[src/rtl/usb3_link_pkg.sv]
// Shared link-layer constants and types for the USB3 TX arbiter.
package usb3_link_pkg;

    localparam int unsigned LINK_WORD_W = 32;
    localparam int unsigned LINK_K_W    = 4;

    localparam int unsigned REQ_LCMD = 0;
    localparam int unsigned REQ_HP   = 1;
    localparam int unsigned REQ_DPP  = 2;

    typedef enum logic [1:0] {
        IDLE,
        BUSY,
        DRAIN
    } arb_state_t;

endpackage

[src/rtl/usb3_tx_arb_pick.sv]
// Combinational winner selection: promoted requesters first, then plain fixed priority.
module usb3_tx_arb_pick #(
    parameter int unsigned NUM_REQ = 3,
    parameter int unsigned IDX_W   = 2
) (
    input  logic [NUM_REQ-1:0] valid_i,
    input  logic [NUM_REQ-1:0] promoted_i,
    output logic [IDX_W-1:0]   winner_o,
    output logic               any_valid_o
);

    logic [NUM_REQ-1:0] cand;

    // Lowest-index candidate wins; a promoted requester only counts while it is valid.
    always_comb begin
        cand = valid_i & promoted_i;
        if (cand == '0) begin
            cand = valid_i;
        end
        winner_o = '0;
        for (int i = NUM_REQ - 1; i >= 0; i--) begin
            if (cand[i]) begin
                winner_o = IDX_W'(i);
            end
        end
    end

    assign any_valid_o = |valid_i;

endmodule

[src/rtl/usb3_tx_arb.sv]
// Link-layer TX arbiter: packet-atomic grants of the single PIPE link_out path.
// Optional build macro USB3_TX_ARB_IDLE_FILL_EN: drive logical idle with
// out_active high on cycles that carry no packet word.
module usb3_tx_arb
    import usb3_link_pkg::*;
#(
    parameter int unsigned NUM_REQ      = 3,
    parameter int unsigned MAX_WORDS    = 259,
    parameter int unsigned STARVE_LIMIT = 4,
    localparam int unsigned IDX_W = $clog2(NUM_REQ),
    localparam int unsigned CNT_W = $clog2(MAX_WORDS + 1),
    localparam int unsigned STV_W = $clog2(STARVE_LIMIT + 1)
) (
    input  logic                            local_clk,
    input  logic                            reset_n,
    input  logic [NUM_REQ-1:0]              req_valid,
    input  logic [LINK_WORD_W*NUM_REQ-1:0]  req_data,
    input  logic [LINK_K_W*NUM_REQ-1:0]     req_datak,
    input  logic [NUM_REQ-1:0]              req_last,
    output logic [NUM_REQ-1:0]              req_ready,
    output logic [LINK_WORD_W-1:0]          out_data,
    output logic [LINK_K_W-1:0]             out_datak,
    output logic                            out_active,
    input  logic                            out_stall,
    output logic                            out_skp_inhibit,
    output logic [IDX_W-1:0]                grant_idx,
    output logic                            err_overrun,
    output logic [IDX_W-1:0]                err_idx
);

    arb_state_t             state_q, state_d;
    logic [IDX_W-1:0]       grant_q, grant_d;
    logic [CNT_W-1:0]       cnt_q, cnt_d;
    logic [STV_W-1:0]       starve_q [NUM_REQ];
    logic [STV_W-1:0]       starve_d [NUM_REQ];
    logic [NUM_REQ-1:0]     promoted;
    logic [IDX_W-1:0]       winner;
    logic                   any_valid;
    logic                   grant_now, accept, overrun;
    logic                   cur_valid, cur_last;
    logic [LINK_WORD_W-1:0] cur_data, data_q, data_d;
    logic [LINK_K_W-1:0]    cur_datak, datak_q, datak_d;
    logic                   active_q, active_d, skp_q, skp_d;
    logic                   in_pkt_q, in_pkt_d, last_out_q, last_out_d;
    logic                   err_q, err_d;
    logic [IDX_W-1:0]       err_idx_q, err_idx_d;

    usb3_tx_arb_pick #(
        .NUM_REQ(NUM_REQ),
        .IDX_W  (IDX_W)
    ) u_pick (
        .valid_i    (req_valid),
        .promoted_i (promoted),
        .winner_o   (winner),
        .any_valid_o(any_valid)
    );

    // Select the current owner's word lane.
    always_comb begin
        cur_valid = req_valid[grant_q];
        cur_last  = req_last[grant_q];
        cur_data  = req_data[grant_q*LINK_WORD_W +: LINK_WORD_W];
        cur_datak = req_datak[grant_q*LINK_K_W +: LINK_K_W];
    end

    // Packet FSM: grant in IDLE, forward words in BUSY, swallow the runaway tail in DRAIN.
    always_comb begin
        state_d   = state_q;
        grant_d   = grant_q;
        cnt_d     = cnt_q;
        req_ready = '0;
        grant_now = 1'b0;
        accept    = 1'b0;
        overrun   = 1'b0;
        unique case (state_q)
            IDLE: begin
                if (any_valid) begin
                    grant_now = 1'b1;
                    grant_d   = winner;
                    state_d   = BUSY;
                end
            end
            BUSY: begin
                req_ready[grant_q] = !out_stall;
                accept             = cur_valid && !out_stall;
                if (accept) begin
                    if (cur_last) begin
                        state_d = IDLE;
                        cnt_d   = '0;
                    end else if (cnt_q == CNT_W'(MAX_WORDS - 1)) begin
                        overrun = 1'b1;
                        state_d = DRAIN;
                        cnt_d   = '0;
                    end else begin
                        cnt_d = cnt_q + 1'b1;
                    end
                end
            end
            DRAIN: begin
                if (!cur_valid) begin
                    state_d = IDLE;
                end
            end
            default: state_d = IDLE;
        endcase
    end

    // A requester is promoted once its loss count saturates.
    always_comb begin
        for (int i = 0; i < NUM_REQ; i++) begin
            promoted[i] = (starve_q[i] == STV_W'(STARVE_LIMIT));
        end
    end

    // Losers that were waiting age by one per grant; the winner starts fresh.
    always_comb begin
        for (int i = 0; i < NUM_REQ; i++) begin
            starve_d[i] = starve_q[i];
            if (grant_now) begin
                if (winner == IDX_W'(i)) begin
                    starve_d[i] = '0;
                end else if (req_valid[i] && !promoted[i]) begin
                    starve_d[i] = starve_q[i] + 1'b1;
                end
            end
        end
    end

    // Output word register, SKP inhibit window and overrun reporting.
    always_comb begin
        data_d     = data_q;
        datak_d    = datak_q;
        active_d   = active_q;
        in_pkt_d   = in_pkt_q;
        last_out_d = 1'b0;
        err_d      = overrun;
        err_idx_d  = overrun ? grant_q : err_idx_q;
        if (accept) begin
            data_d     = cur_data;
            datak_d    = cur_datak;
            active_d   = 1'b1;
            in_pkt_d   = !(cur_last || overrun);
            last_out_d = cur_last || overrun;
        end else if (out_stall) begin
            last_out_d = last_out_q;
        end else begin
`ifdef USB3_TX_ARB_IDLE_FILL_EN
            data_d   = '0;
            datak_d  = '0;
            active_d = 1'b1;
`else
            active_d = 1'b0;
`endif
        end
        // Covers the whole packet plus the cycle after its final word leaves the register.
        skp_d = accept || in_pkt_q || last_out_q || (out_stall && skp_q);
    end

    // State registers with asynchronous clear.
    always_ff @(posedge local_clk or negedge reset_n) begin
        if (!reset_n) begin
            state_q    <= IDLE;
            grant_q    <= '0;
            cnt_q      <= '0;
            data_q     <= '0;
            datak_q    <= '0;
            active_q   <= 1'b0;
            skp_q      <= 1'b0;
            in_pkt_q   <= 1'b0;
            last_out_q <= 1'b0;
            err_q      <= 1'b0;
            err_idx_q  <= '0;
            for (int i = 0; i < NUM_REQ; i++) begin
                starve_q[i] <= '0;
            end
        end else begin
            state_q    <= state_d;
            grant_q    <= grant_d;
            cnt_q      <= cnt_d;
            data_q     <= data_d;
            datak_q    <= datak_d;
            active_q   <= active_d;
            skp_q      <= skp_d;
            in_pkt_q   <= in_pkt_d;
            last_out_q <= last_out_d;
            err_q      <= err_d;
            err_idx_q  <= err_idx_d;
            for (int i = 0; i < NUM_REQ; i++) begin
                starve_q[i] <= starve_d[i];
            end
        end
    end

    assign out_data        = data_q;
    assign out_datak       = datak_q;
    assign out_active      = active_q;
    assign out_skp_inhibit = skp_q;
    assign grant_idx       = grant_q;
    assign err_overrun     = err_q;
    assign err_idx         = err_idx_q;

endmodule

[config.mk]
export PLATFORM = asap7
export DESIGN_NAME = usb3_tx_arb
export DESIGN_NICKNAME = d
export VERILOG_FILES = /design/src/rtl/usb3_link_pkg.sv /design/src/rtl/usb3_tx_arb_pick.sv /design/src/rtl/usb3_tx_arb.sv
export SDC_FILE = /design/constraint.sdc
export NUM_CORES = 1
export LEC_CHECK = 0
export ABC_CLOCK_PERIOD_IN_PS = 727
export BUFFER_PORTS_ARGS = -buffer_cell BUFx3_ASAP7_75t_R
export CORE_ASPECT_RATIO = 1.5
export CORE_MARGIN = 1
export CORE_UTILIZATION = 55
export CORNER = TC
export CTS_BUF_LIST = BUFx8_ASAP7_75t_R
export DETAILED_ROUTE_END_ITERATION = 8
export MAX_ROUTING_LAYER = M5
export PLACE_DENSITY = 0.87
export SLEW_MARGIN = 10
export SYNTH_ARGS = -nofsm -noshare
export SYNTH_HDL_FRONTEND = slang
export SYNTH_SLANG_ARGS = --single-unit
[constraint.sdc]
# times in ps, capacitances in fF
create_clock -name local_clk -period 727 [get_ports local_clk]
set_input_delay 109.05 -clock local_clk [delete_from_list [all_inputs] [get_ports local_clk]]
set_output_delay 109.05 -clock local_clk [all_outputs]
set_load 5 [all_outputs]
After elaboration in Yosys (flattened, before gate mapping)
Index checks and enable logic that the tools add are counted.
Widths: inputs -> output; s select.
- register bits after elaboration: 65
- word-level logic and storage cells: 100
- output and inout port bits: 46
- multiplexer cells: 35
- $lt $le $gt $ge: 2
- bitwise operators: 2
- add/sub/neg operators: 4
- shift-type cells: 2
- equality and inequality tests: 13
- reduce and logical (&&, ||, !) cells: 28
- operator list (kind ; count):
    $shiftx 96x8->32 ; 1
    $mux 3 ; 8
    $mux 9 ; 2
    $mux 2 ; 8
    $mux 1 ; 13
    $shiftx 12x5->4 ; 1
    $reduce_and 2->1 ; 5
    $add 3x1->3 const B ; 3
    $add 9x1->9 const B ; 1
    $eq 3x3->1 const B ; 3
    $eq 9x9->1 const B ; 1
    $and 3x3->3 ; 2
    $logic_and 1x1->1 ; 6
    $ne 2x2->1 const B ; 3
    $pmux 2 s3 ; 1
    $reduce_bool 2->1 ; 3
    $logic_not 1->1 ; 5
    $bmux 1 s2 ; 2
    $eq 2x1->1 const B ; 2
    $eq 2x2->1 const B ; 2
    $logic_not 2->1 ; 2
    $logic_or 1x1->1 ; 4
    $reduce_and 4->1 ; 1
    $logic_not 3->1 ; 1
    other kinds (6) ; 6

Longest topological paths before layout
Gate-level depths: netlist of the first run.
- word-level depth: 10
- depth in mapped cells: 8

By module
From an unflattened synthesis of the first run, not the netlist that was laid out.
- cell total of the unflattened synthesis: 432
- area total of the unflattened synthesis: 58.130 µm²
- modules (own cells, without submodules) (module ; area each (µm²) ; instances ; sequential area each (µm²) ; cells an instance):
    usb3_tx_arb ; 57.270 ; 1 ; 24.640 ; 423
    usb3_tx_arb_pick ; 0.860 ; 1 ; 0.000 ; 9

Least setup slack after synthesis of the first run
Ideal clock, no wire load.
- path kind: input to output
- start point: input out_stall
- end point: output req_ready[0]
- slack: 416.4 ps
- stages: 3
- data arrival time: 201.5 ps
- path buffers: 0
- cell sequence: NOR2x1 > AND2x2 > AND3x1
- word-level cells in the longest chain between the ends: 3
- ends and longest elaborated chain (item ; RTL line ; text):
    start: declaration ; usb3_tx_arb.sv:24 ; input logic out_stall,
    $logic_not 1->1 ; usb3_tx_arb.sv:84 ; req_ready[grant_q] = !out_stall;
    $and 3x3->3 (no line) ; -- ;
    $mux 3 ; usb3_tx_arb.sv:75 ; unique case (state_q)
    end: declaration ; usb3_tx_arb.sv:20 ; output logic [NUM_REQ-1:0] req_ready,
No other way between the ends.

Worst setup path in the final report of the first run
- start point: register grant_q[1], in the netlist grant_idx[1]
- end point: output req_ready[2]
- word-level cells in the longest chain between the ends: 6
- elaborated cells between the ends (all ways): 7
- ends and longest elaborated chain (item ; RTL line ; text):
    start: declaration ; usb3_tx_arb.sv:32 ; logic [IDX_W-1:0] grant_q, grant_d;
    start signal: assignment ; usb3_tx_arb.sv:178 ; grant_q <= grant_d;
    $lt 2x3->1 (implied by the code) or $ge 2x1->1 (tied branches) ; usb3_tx_arb.sv:84 ;
    $logic_and 1x1->1 (implied by the code) ; usb3_tx_arb.sv:84 ;
    $mux 1 (implied by the code) ; usb3_tx_arb.sv:84 ;
    $demux 1 s2 * ; usb3_tx_arb.sv:84 ;
    $and 3x3->3 (no line) * ; -- ;
    $mux 3 * ; usb3_tx_arb.sv:75 ;
Every way passes the cells marked *; elsewhere a longest branch is shown, timed or not.

==> impl_summary.md, run 1 <==
Clock tree
The maximum number of buffers from clock root to sink is 2. The number of buffers added by the clock tree synthesis step is 9. Clock latency on the worst-skew pair, taken at its later pin, is 53 ps. Once the clock tree was built, the setup fixing pass inserted 0 buffers.

The number of hold-repair buffers added at the cts stage is 0. The CTS tree is done. CTS placed an instance of BUFx8_ASAP7_75t_R at the clock tree root.

The number of levels in the clock H-tree is 3. After clock tree synthesis, the clock-pin slew on the worst setup and hold paths is between 15 and 20 ps. The tree built by TritonCTS fans out to 65 sinks. The count of cells resized by post-cts repair is 0.

Layout
In the layout the commonest cells are BUFx3_ASAP7_75t_R, DFFASRHQNx1_ASAP7_75t_R, TIEHIx1_ASAP7_75t_R. The non-filler instance count after layout is 742. The fraction of layout instances using a drive strength above 1 is about 44%. The post-synthesis to final-layout area growth is 33.6%. The number of nets in the layout is ~760. After routing the design area is between 70 and 80 um^2. The number of antenna cells inserted is 0.

The filler cells instantiated in the layout total 574. Leaving out fill and tap cells, the most frequent cell in the layout is BUFx3_ASAP7_75t_R.

Worst hold path
The path class of the tightest hold or removal check is flip-flop to flip-flop. The startpoint identified for the worst hold timing path is last_out_q$_DFFE_PN0P_. For hold timing, the worst endpoint is last_out_q$_DFFE_PN0P_. The number of cells on the worst hold path is 1.

Timing
The setup clock skew after layout is 3.10 ps. The count of endpoints failing hold in the final timing report is 0. Of the available clock period, the critical path in the final layout requires 66.5%. For the pin with the worst max-slew slack, the measured transition is 223 ps.

Setup repair after global routing left no endpoint under its margin. In this run the tightest slew margin relative to its limit is between 30 and 40%. The count of final max-slew check failures was 0.

The smallest clock period supported by the final layout is computed as 483 ps. For this run, the top clock speed supported by timing is between 2000 and 2500 MHz. Summed over all failing endpoints, the final setup total negative slack is 0 ps. Setup violations remaining at the end of the flow were counted as 0.

Worst setup path
STA classifies the critical path endpoint as a primary output. In this run the worst path has a maximum fanout of 39. STA puts the critical path data arrival time at between 300 and 400 ps. The largest individual stage delay along the critical path comes from the cell DFFASRHQNx1_ASAP7_75t_R.

The required time at the worst-slack endpoint is just over 600 ps. The source of the worst register-to-register timing path is grant_idx[1]$_DFFE_PN0P_. The path type of the worst setup path is flip-flop to primary output.

The worst setup path is launched from a flip-flop. The critical register-to-register path endpoint is cnt_q[7]$_DFFE_PN0P_. The number of cells on the worst reg-to-reg path is 7.

Among the stages of the critical path, the cell type that occurs most often is BUFx3_ASAP7_75t_R. In this run the register-to-register setup slack is 283 ps. The signal on the critical path passes through BUFx3 > INVx1 > BUFx3 > AND3x1 > BUFx3.

Tracing the worst setup path back leads to its startpoint at grant_idx[1]$_DFFE_PN0P_. For this run, the slowest stage of the critical path takes 113 ps.

Global routing
The largest net degree at the start of global routing is between 60 and 70. The overflow left after global routing is 0. The global-route wire length before repair is 2280 um. The number of global-route vias before repair is slightly below 5,000. The total routing usage reported by global routing is between 15 and 20%.

Placement
The final weighted congestion of routability-driven global placement is 0.655. The count of buffers added on input and output ports is ~160. The wire-length estimate of the detail-placed layout is 1110 um. The total cell area at the placement stage is 76.0 um^2.

The total instance count after detailed placement is 726.

Floorplanning
The core region is 104 um^2. The number of placed I/O pins is 163. After floorplanning, the core was divided into 46 placement rows. The area enclosed by the die boundary is 153 um^2.

The initial standard-cell utilization of the core is 56.4%. The die outline width is 10.4 um. From bottom edge to top edge, the die measures ~15 um.

Power
For this design the static power due to leakage is 58.4 nW. The net switching share of the total power is roughly 42%. In this run the power spent charging and discharging nets is 0.299 mW. The total power density per cell area is between 9000 and 10,000 nW/um^2. The internal power of the cells totals between 0.4 and 0.5 mW.

Of the total power, registers draw roughly 30%. The share of total power dissipated in the clock network is 13.1%. VDD sags by at most 0.00298 V. Combinational cells account for 57.0% of the total power.

Synthesis
The mean area per synthesized cell is around 0.14 um^2. For this run, the number of Yosys warnings is 1. The cell type with the largest total area after synthesis is DFFASRHQNx1_ASAP7_75t_R.

The fraction of synthesized cell area taken by the top area cell type is 42.1%. The number of standard cells after synthesis is 433. The netlist uses 34 different library cells. Of the synthesized area, sequential elements account for 42.1%. By area the synthesized netlist is led by DFFASRHQNx1_ASAP7_75t_R, AO221x1_ASAP7_75t_R, AO21x1_ASAP7_75t_R.

The netlist area before placement is 58.6 um^2. The synthesized flop and latch total is between 60 and 70.

Detailed routing
In the routed design, unresolved DRC markers number 0. In this run the remaining antenna-violating nets after routing total 0. The final routed wirelength across all metal layers is 1440 um. The detailed router placed ~5,000 vias in this run. The starting DRC count in detailed routing is 134. Using the TritonRoute via totals, the vias-per-cell ratio works out to 6.76.

Before antenna repair, the detailed router went through 4 iterations. Dividing the detail-routed wire length by the instance count gives 1.94 um.

Status
The flow ran to the end, and the final reports show no timing, DRC or antenna violations.

Run
The number of maximum-capacitance constraint violations is 0.
per-layer routing:
layer / wire [um] / share of wire (%) / track usage (%) / vias up
M1: - / - / - / 1863
M2: 442 / 31 / 24.1 / 2641
M3: 707 / 49 / 23.6 / 393
M4: 153 / 11 / 2.76 / 119
M5: 133 / 9.3 / 6.25 / 0
M6: 0 / 0 / - / 0
M7: 0 / 0 / - / -
worst max path at each step:
stage                                end  slack, ps  depth (start not counted)
finish                      req_ready[2]        244                          5
CTS                         req_ready[1]        246                          5
global route                req_ready[2]        227                          5
floorplan                   req_ready[0]        416                          3
global placement    cnt_q[7]$_DFFE_PN0P_        300                          7
detailed placement  cnt_q[7]$_DFFE_PN0P_        291                          7
state kept, by name, indices dropped and copies added (netlist names):
name,flops
out_data,32
cnt_q,9
starve_q,9
out_datak,4
err_idx,2
grant_idx,2
state_q,2
err_overrun,1
in_pkt_q,1
last_out_q,1
out_active,1
out_skp_inhibit,1
cells by family (layout without fill, tap and decap cells):
| logic type | Yosys count | count (layout) | synth area share, % |
|---|---|---|---|
| AO/OA/AOI/OAI | 165 | 165 | 31.2 |
| AND/OR/NAND/NOR | 110 | 110 | 17.2 |
| buffers and inverters | 90 | 243 | 8.88 |
| flip-flops | 65 | 65 | 42.1 |
| XOR/XNOR | 2 | 2 | 0.572 |
| other | 1 | 65 | 0.0746 |
metrics by stage:
step / hold WS (ps) / utilization, % / total power [mW] / setup WS, ps
floorplan: 53.8 / - / 0.535 / 416
global placement: 55.7 / 73.2 / 0.612 / 300
detailed placement: 55.9 / 73.2 / 0.617 / 291
CTS: 55.5 / 75.3 / 0.711 / 246
global route: 56.7 / 75.3 / 0.734 / 227
finish: 55.9 / 75.3 / 0.710 / 244
cell type report:
type / count / area, um^2 / share of cell area [%]
clock inverters: 6 / 0.510 / 0.652
repair buffers: 165 / 14.4 / 18.4
well taps: 92 / 2.68 / 3.43
clock buffers: 10 / 1.75 / 2.23
multi-input cells: 277 / 28.7 / 36.7
tie cells: 65 / 2.84 / 3.63
flip-flops and latches: 65 / 24.6 / 31.5
inverters: 62 / 2.74 / 3.50
cell usage after synthesis, drive strengths merged:
library cell / n
AND2: 48
AND3: 12
AND4: 9
AO21: 55
AO22: 2
AO221: 36
AO32: 2
AOI21: 10
AOI22: 1
BUF: 28
DFFASRHQN: 65
INV: 62
NAND2: 13
NOR2: 11
OA21: 43
OA211: 2
OAI21: 9
OAI22: 5
OR2: 7
OR3: 7
OR4: 3
TIEHI: 1
XNOR2: 1
XOR2: 1
critical path: cells and delay by family, from the launching register on:
kind / cells / cell delay (ps)
buffers and inverters: 4 / 158
DFF: 1 / 113
and+or+nand+nor: 1 / 38
power by group through the flow:
stage / clock network, mW / registers [mW] / logic (mW)
CTS: 0.0938 / 0.213 / 0.404
detailed placement: 0 / 0.215 / 0.402
floorplan: 0 / 0.201 / 0.334
global route: 0.0970 / 0.216 / 0.421
finish: 0.0929 / 0.213 / 0.405
global placement: 0 / 0.214 / 0.398
Note: power is estimated with default switching activity, not from simulation.
==> run 2: changes to the inputs <==
Settings changed: ABC_AREA set to 1, ABC_CLOCK_PERIOD_IN_PS 727 to 420, CORE_UTILIZATION 55 to 48, PLACE_DENSITY 0.87 to 0.8.
Clock period 727 ps to 420 ps, I/O delays scaled along.
==> impl_summary.md, run 2 <==
Synthesis
The netlist area before placement is 58.7 um^2 (+0.20%). By area, the combinational part of the netlist is dominated by compound AO/OA/AOI/OAI gates. Ranked by instance count, the synthesized netlist is headed by INVx1_ASAP7_75t_R, DFFASRHQNx1_ASAP7_75t_R, AO21x1_ASAP7_75t_R.

The number of warnings issued by yosys is 1 (unchanged). The xor/xnor share of the synthesized area is 1.09% (+0.52 points). The sequential cell area fraction in the yosys report is 42.0% (-0.084 points).

The share of synthesized cell area in full adder, half adder and majority cells is 0% (unchanged). The post-synthesis share of cell area spent on and, or, nand and nor gates is 19.9% (+2.7 points). Yosys instantiated no cell more often than INVx1_ASAP7_75t_R. The complex-gate fraction of the synthesized area was 27.7% (-3.5 points).

The synthesized flop and latch total is 65 (unchanged). The distinct cell type count of the synthesized netlist came to 33 (-2.9%). The fraction of synthesized cell area taken by the top area cell type came to 42.0% (-0.084 points). The number of standard cells after synthesis is 449 (+3.7%).

Ranked by total cell area, the synthesized netlist is headed by DFFASRHQNx1_ASAP7_75t_R, AO21x1_ASAP7_75t_R, AND3x1_ASAP7_75t_R. The async set or reset register ratio after synthesis is 100% (unchanged). The cell type with the largest total area after synthesis is DFFASRHQNx1_ASAP7_75t_R. The flip-flop cell with the highest count after synthesis is DFFASRHQNx1_ASAP7_75t_R. The mean area per synthesized cell is 0.131 um^2 (-3.4%).

Placement
The total instance count after detailed placement is 752 (+3.6%). The total cell area at the placement stage is 77.0 um^2 (+1.3%). The half-perimeter wire length after placement is 1130 um (+2.5%). The final weighted congestion of routability-driven global placement is 0.606 (-7.5%).

The number of port buffers is 162 (unchanged). The placement-stage worst setup slack is 59.2 ps (-232 ps).

Layout
The filler cell count in the final layout is 668 (+16%). The number of antenna cells inserted is 0 (unchanged). The final design instance area without fill is 79.3 um^2 (+1.3%). The flip-flop count of the largest register, all copies and words added is 32 (unchanged). The post-synthesis to final-layout area growth is 35.1%. The number of nets in the layout is 782 (+2.6%).

In the layout the commonest cells are BUFx3_ASAP7_75t_R, INVx1_ASAP7_75t_R, DFFASRHQNx1_ASAP7_75t_R, TIEHIx1_ASAP7_75t_R, AO21x1_ASAP7_75t_R. The sequential cell area in the final layout is 24.6 um^2 (unchanged). The multi-input logic area was 28.6 um^2 (-0.36%). The most common cell after layout, fill and taps aside is BUFx3_ASAP7_75t_R. The core occupancy in the finished layout is 66.9% (-8.5 points). The non-filler instance count after layout is 767 (+3.4%). The fraction of layout instances using a drive strength above 1 is 36.5% (-7.7 points).

Timing
The count of final max-slew check failures came to 0 (unchanged). The max-slew headroom at the worst pin came to 33.5% (+3.2 points). The worst hold slack is 33.5 ps (-22.5 ps). The maximum frequency from static timing analysis is around 2800 MHz. The final-layout setup total negative slack was 0 ps (unchanged). The worst path setup slack after routing is 61.4 ps (-182 ps). The count of endpoints failing hold in the final timing report is 0 (unchanged). The number of failing setup endpoints in the final timing report came to 0 (unchanged). Setup repair after global routing left no endpoint under its margin. The slew at the pin closest to its max-slew limit is 213 ps (-10.1 ps). The final worst-path cycle share is 85.4%. The setup clock skew after layout is 3.50 ps (+0.403 ps).

The clock period minus final worst setup slack is 359 ps.

Global routing
After global routing, the most crowded layer is M3. The largest net degree at the start of global routing came to 66 (unchanged). The number of global-route vias before repair is 4,798 (-0.17%).

The M4 demand-to-capacity share in global routing is 2.78% (+0.021 points). The total routing usage reported by global routing came to 13.5% (-1.5 points). The M3 global-route usage is 22.0% (-1.6 points).

The M2 demand-to-capacity share in global routing was 20.7% (-3.3 points). The global-route wire length before repair is 2300 um (+1.1%). The overflow left after global routing is 0 (unchanged).

Floorplanning
The core outline area was 119 um^2 (+14%). The initial standard-cell utilization of the core is 49.5% (-6.9 points). The number of placed I/O pins is 163 (unchanged). The die outline width is 11.0 um (+5.8%). The area enclosed by the die boundary is 171 um^2 (+12%). The row count was 49 (+6.5%). The die height was 15.5 um (+6.2%).

Worst setup path
Among all stages on the critical path, the largest delay is contributed by DFFASRHQNx1_ASAP7_75t_R. The data arrival time at the worst-slack endpoint is 392 ps (+18 ps). STA classifies the critical path endpoint as a flip-flop.

The largest stage delay on the critical path was 88 ps (-25 ps). STA classifies the critical path startpoint as a flip-flop. The critical path goes through INVx3 > AO21x1 > AOI22x1 > AND2x4 > INVx4 > OR3x2 > AOI21x1. The path type of the worst setup path is flip-flop to flip-flop. The largest fanout on the critical path is 41 (+5.1%). The required time at the worst-slack endpoint is 453 ps (-164 ps).

Status
The flow ran to the end, and the final reports show no timing, DRC or antenna violations.

Clock tree
The number of buffers added by the clock tree synthesis step is 9 (unchanged). The number of levels in the clock H-tree is 3 (unchanged). The root buffer cell chosen for the clock tree is BUFx8_ASAP7_75t_R.

The number of hold-repair buffers added at the cts stage is 0 (unchanged). The number of clock sinks is 65 (unchanged). The count of cells resized by post-cts repair is 0 (unchanged). The clock latency of the later-clocked register in the worst-skew pair was 53 ps (about the same). The count of buffers added by post-CTS timing repair for setup is 0 (unchanged). The clock-pin slew on the worst setup and hold paths is 14 ps (about the same). The maximum number of buffers from clock root to sink is 2 (unchanged). TritonCTS built the clock tree.

Run
The number of maximum-capacitance constraint violations is 0 (unchanged).

Detailed routing
The via count of the routed design is 4,955 (-1.2%). The first-pass iteration count of the detailed router is 6 (+2). The final routed wirelength across all metal layers was 1450 um (+1.0%). The starting DRC count in detailed routing is 81 (-40%). The antenna violation net count after detailed routing was 0 (unchanged).

The final routed DRC violation total is 0 (unchanged). The average via count per standard cell is 6.46 (-4.4%). The average wire per standard cell came to 1.89 um (-2.2%).

Worst hold path
The classification of the worst-slack hold path is input port to flip-flop.

Power
The worst ir drop on vdd came to 0.00423 V (+42%). The cell leakage power is 59.3 nW (+1.4%). The total power draw is 1.17 mW (+64%). The total power density per cell area came to 14,700 nW/um^2 (+62%).
## run 2: power by group
group / internal [mW] / switching (mW) / total (mW)
Combinational: 0.293 / 0.384 / 0.677
Sequential: 0.274 / 0.0526 / 0.327
Clock: 0.0983 / 0.0649 / 0.163
Total: 0.666 / 0.501 / 1.17
## run 2: routing by layer
layer / routed length (um) / vias to the layer above
M2: 446 / 2583
M6: 0 / 0
M3: 731 / 395
M5: 110 / 0
M1: - / 1865
M7: 0 / -
M4: 162 / 112
## run 2: area by class of cell
type / count / area share [%]
inverter: 77 / 4.36
timing repair buffer: 167 / 18.4
sequential: 65 / 31.1
multi-input combinational: 280 / 36.1
clock buffer: 12 / 2.65
tie: 65 / 3.59
clock inverter: 3 / 0.239
tap: 98 / 3.60
## run 2: critical path: cells and delay by family, from the launching register on
kind | cells | cell delay (ps)
buffers and inverters | 2 | 66
AO/OA/AOI/OAI | 3 | 66
flip-flops | 1 | 88
AND/OR/NAND/NOR | 2 | 108
## run 2: final timing paths
path | start | end | slack (ps) | depth (start not counted)
min reg2reg | last_out_q$_DFFE_PN0P_ | last_out_q$_DFFE_PN0P_ | 56 | 1
max in group asynchronous | reset_n | starve_q[4]$_DFFE_PN0P_ | 328 | 1
max reg2reg | grant_idx[0]$_DFFE_PN0P_ | cnt_q[0]$_DFFE_PN0P_ | 61 | 7
min in group asynchronous | reset_n | out_skp_inhibit$_DFF_PN0_ | 34 | 1
max | grant_idx[0]$_DFFE_PN0P_ | cnt_q[0]$_DFFE_PN0P_ | 61 | 7
min | out_stall | out_active$_DFFE_PN0P_ | 33 | 2
## run 2: cells by family after synthesis
group	count (synthesis)
xor+xnor	4
buf+inv	103
simple gates	127
compound gates	149
other cells	1
flops	65
==> run 3: changes to the inputs <==
Settings changed: ABC_AREA 1 to 0, HOLD_SLACK_MARGIN set to 3.0.
==> impl_summary.md, run 3 (synthesis results as in run 1) <==
Timing
The count of endpoints failing hold in the final timing report came to 0 (unchanged). The setup clock skew after layout is 2.69 ps (-0.811 ps). The slew at the pin closest to its max-slew limit is 207 ps (-5.49 ps). Setup repair after global routing left no endpoint under its margin. The number of failing setup endpoints in the final timing report came to 0 (unchanged). The count of final max-slew check failures is 0 (unchanged). The max-slew headroom at the worst pin came to 35.2% (+1.7 points). The maximum frequency from static timing analysis was 2680 MHz (-4.0%). The final-layout setup total negative slack came to 0 ps (unchanged).

The clock period minus final worst setup slack is 374 ps (+15.0 ps). The final worst-path cycle share is 89.0% (+3.6 points). The worst path setup slack after routing came to 46.4 ps (-15.0 ps).

Placement
The half-perimeter wire length after placement is 1140 um (+0.32%). The final weighted congestion of routability-driven global placement is 0.592 (-2.3%). The placement-stage worst setup slack is 72.4 ps (+13.2 ps).

The total instance count after detailed placement is 734 (-2.4%). The number of port buffers is 162 (unchanged).

Worst setup path
The worst setup path is of the flip-flop to primary output kind. The data arrival time at the worst-slack endpoint is 311 ps (-81 ps). In this run the critical register-to-register path is captured at out_data[24]$_DFFE_PN0P_.

The depth of the worst register-to-register path is 7 (unchanged). The largest fanout on the critical path is 37 (-9.8%). STA classifies the critical path endpoint as a primary output.

The type of origin of the critical path is a flip-flop. The setup slack on the worst flop-to-flop path was 68 ps (+7 ps). The startpoint identified for the worst register-to-register timing path is grant_idx[1]$_DFFE_PN0P_. The required time at the worst-slack endpoint is 357 ps (-96 ps).

Detailed routing
The average wire per standard cell is 1.96 um (+3.6%). The starting DRC count in detailed routing is 131 (+62%). The first-pass iteration count of the detailed router is 4 (-2). The final routed wirelength across all metal layers was 1470 um (+1.3%). The final routed DRC violation total is 0 (unchanged).

The antenna violation net count after detailed routing is 0 (unchanged). The via count of the routed design was 5,013 (+1.2%). The average via count per standard cell is 6.68 (+3.5%).

Clock tree
The count of cells resized by post-cts repair was 0 (unchanged). The number of levels in the clock H-tree is 3 (unchanged). The clock latency of the later-clocked register in the worst-skew pair is 53 ps (about the same). The count of buffers added by post-CTS timing repair for setup was 0 (unchanged). The number of hold-repair buffers added at the cts stage came to 0 (unchanged). The number of clock sinks came to 65 (unchanged). The clock-pin slew on the worst setup and hold paths is 15 ps (about the same). The number of buffers added by the clock tree synthesis step is 9 (unchanged). The CTS tree is done.

The clock root buffer is BUFx8_ASAP7_75t_R. The maximum number of buffers from clock root to sink is 2 (unchanged).

Global routing
The total routing usage reported by global routing is 13.6% (+0.051 points). The overflow left after global routing is 0 (unchanged). The number of global-route vias before repair is 4,822 (+0.50%). The global-route wire length before repair came to 2320 um (+0.91%). The largest net degree at the start of global routing was 66 (unchanged).

Layout
The non-filler instance count after layout is 750 (-2.2%). The number of nets in the layout is 764 (-2.3%). The flip-flop count of the largest register, all copies and words added came to 32 (unchanged).

In the layout the commonest cells are BUFx3_ASAP7_75t_R, DFFASRHQNx1_ASAP7_75t_R, TIEHIx1_ASAP7_75t_R. The fraction of layout instances using a drive strength above 1 is 44.2% (+7.7 points). The core occupancy in the finished layout came to 66.2% (-0.69 points). The post-synthesis to final-layout area growth is 33.9%. The library cell used most frequently in the layout, excluding fill and tap cells, is BUFx3_ASAP7_75t_R. The number of antenna cells inserted was 0 (unchanged).

Status
The run finished with clean final reports.

Floorplanning
The die outline width was 11.0 um (about the same). The row count is 49 (unchanged). The die height is 15.5 um (about the same). The area enclosed by the die boundary came to 171 um^2 (-0.17%).

The core outline area was 119 um^2 (unchanged). The initial standard-cell utilization of the core is 49.4% (-0.099 points). The number of placed I/O pins is 163 (unchanged).

Power
The worst ir drop on vdd is 0.00497 V (+17%). The cell leakage power was 58.5 nW (-1.3%). The total power density per cell area came to 15,500 nW/um^2 (+5.6%).

Worst hold path
The startpoint of the tightest hold check path is out_stall. The tightest min-delay check is of the input port to flip-flop type. The number of cells on the worst hold path was 2 (unchanged).

For hold timing, the worst endpoint is out_active$_DFFE_PN0P_.

Run
The number of maximum-capacitance constraint violations was 0 (unchanged).
## run 3: per-stage QoR
step	total power [mW]	cell area (um^2)	hold WS (ps)
3_3_place_gp	1.06	76.5	55.4
2_1_floorplan	0.925	61.4	41.8
4_1_cts	1.22	78.5	33.8
6_report	1.22	78.5	34.7
5_1_grt	1.26	78.5	32.7
3_5_place_dp	1.07	76.5	56.2
## run 3: how the worst max path moves through the flow
| stage | start | endpoint | slack (ps) | depth (start not counted) |
|---|---|---|---|---|
| global placement | req_valid[0] | out_data[20]$_DFFE_PN0P_ | 83 | 8 |
| CTS | grant_idx[1]$_DFFE_PN0P_ | req_ready[1] | 44 | 4 |
| global route | grant_idx[1]$_DFFE_PN0P_ | req_ready[1] | 34 | 4 |
| finish | grant_idx[1]$_DFFE_PN0P_ | req_ready[1] | 46 | 4 |
| floorplan | cnt_q[0]$_DFFE_PN0P_ | cnt_q[8]$_DFFE_PN0P_ | 138 | 6 |
| detailed placement | grant_idx[1]$_DFFE_PN0P_ | out_data[24]$_DFFE_PN0P_ | 72 | 7 |
## run 3: power by group
part,total (mW),switching [mW],internal [mW]
combinational,0.715,0.388,0.326
clock,0.148,0.0703,0.0778
sequential,0.356,0.0562,0.300
## run 3: final cells by class
cell class	count	area, um^2
fillers	668	40.1
inverters	62	2.74
repair buffers	167	14.7
tie cells	65	2.84
flip-flops and latches	65	24.6
well taps	98	2.86
clock inverters	7	0.452
multi-input cells	277	28.7
clock buffers	9	1.57
## run 3: routing by layer
metal	up-vias	wire length [um]	GRT usage, %
M1	1866	-	-
M2	2638	461	21.9
M3	387	711	20.6
M4	122	159	2.45
M5	0	139	6.36
M6	0	0	-
M7	-	0	-
## run 3: critical path, cell delays in order (launching register included)
cell and delay, ps:
DFFASRHQNx1_ASAP7_75t_R 80, BUFx3_ASAP7_75t_R 43, AND2x2_ASAP7_75t_R 69, AND2x2_ASAP7_75t_R 39
BUFx3_ASAP7_75t_R 24
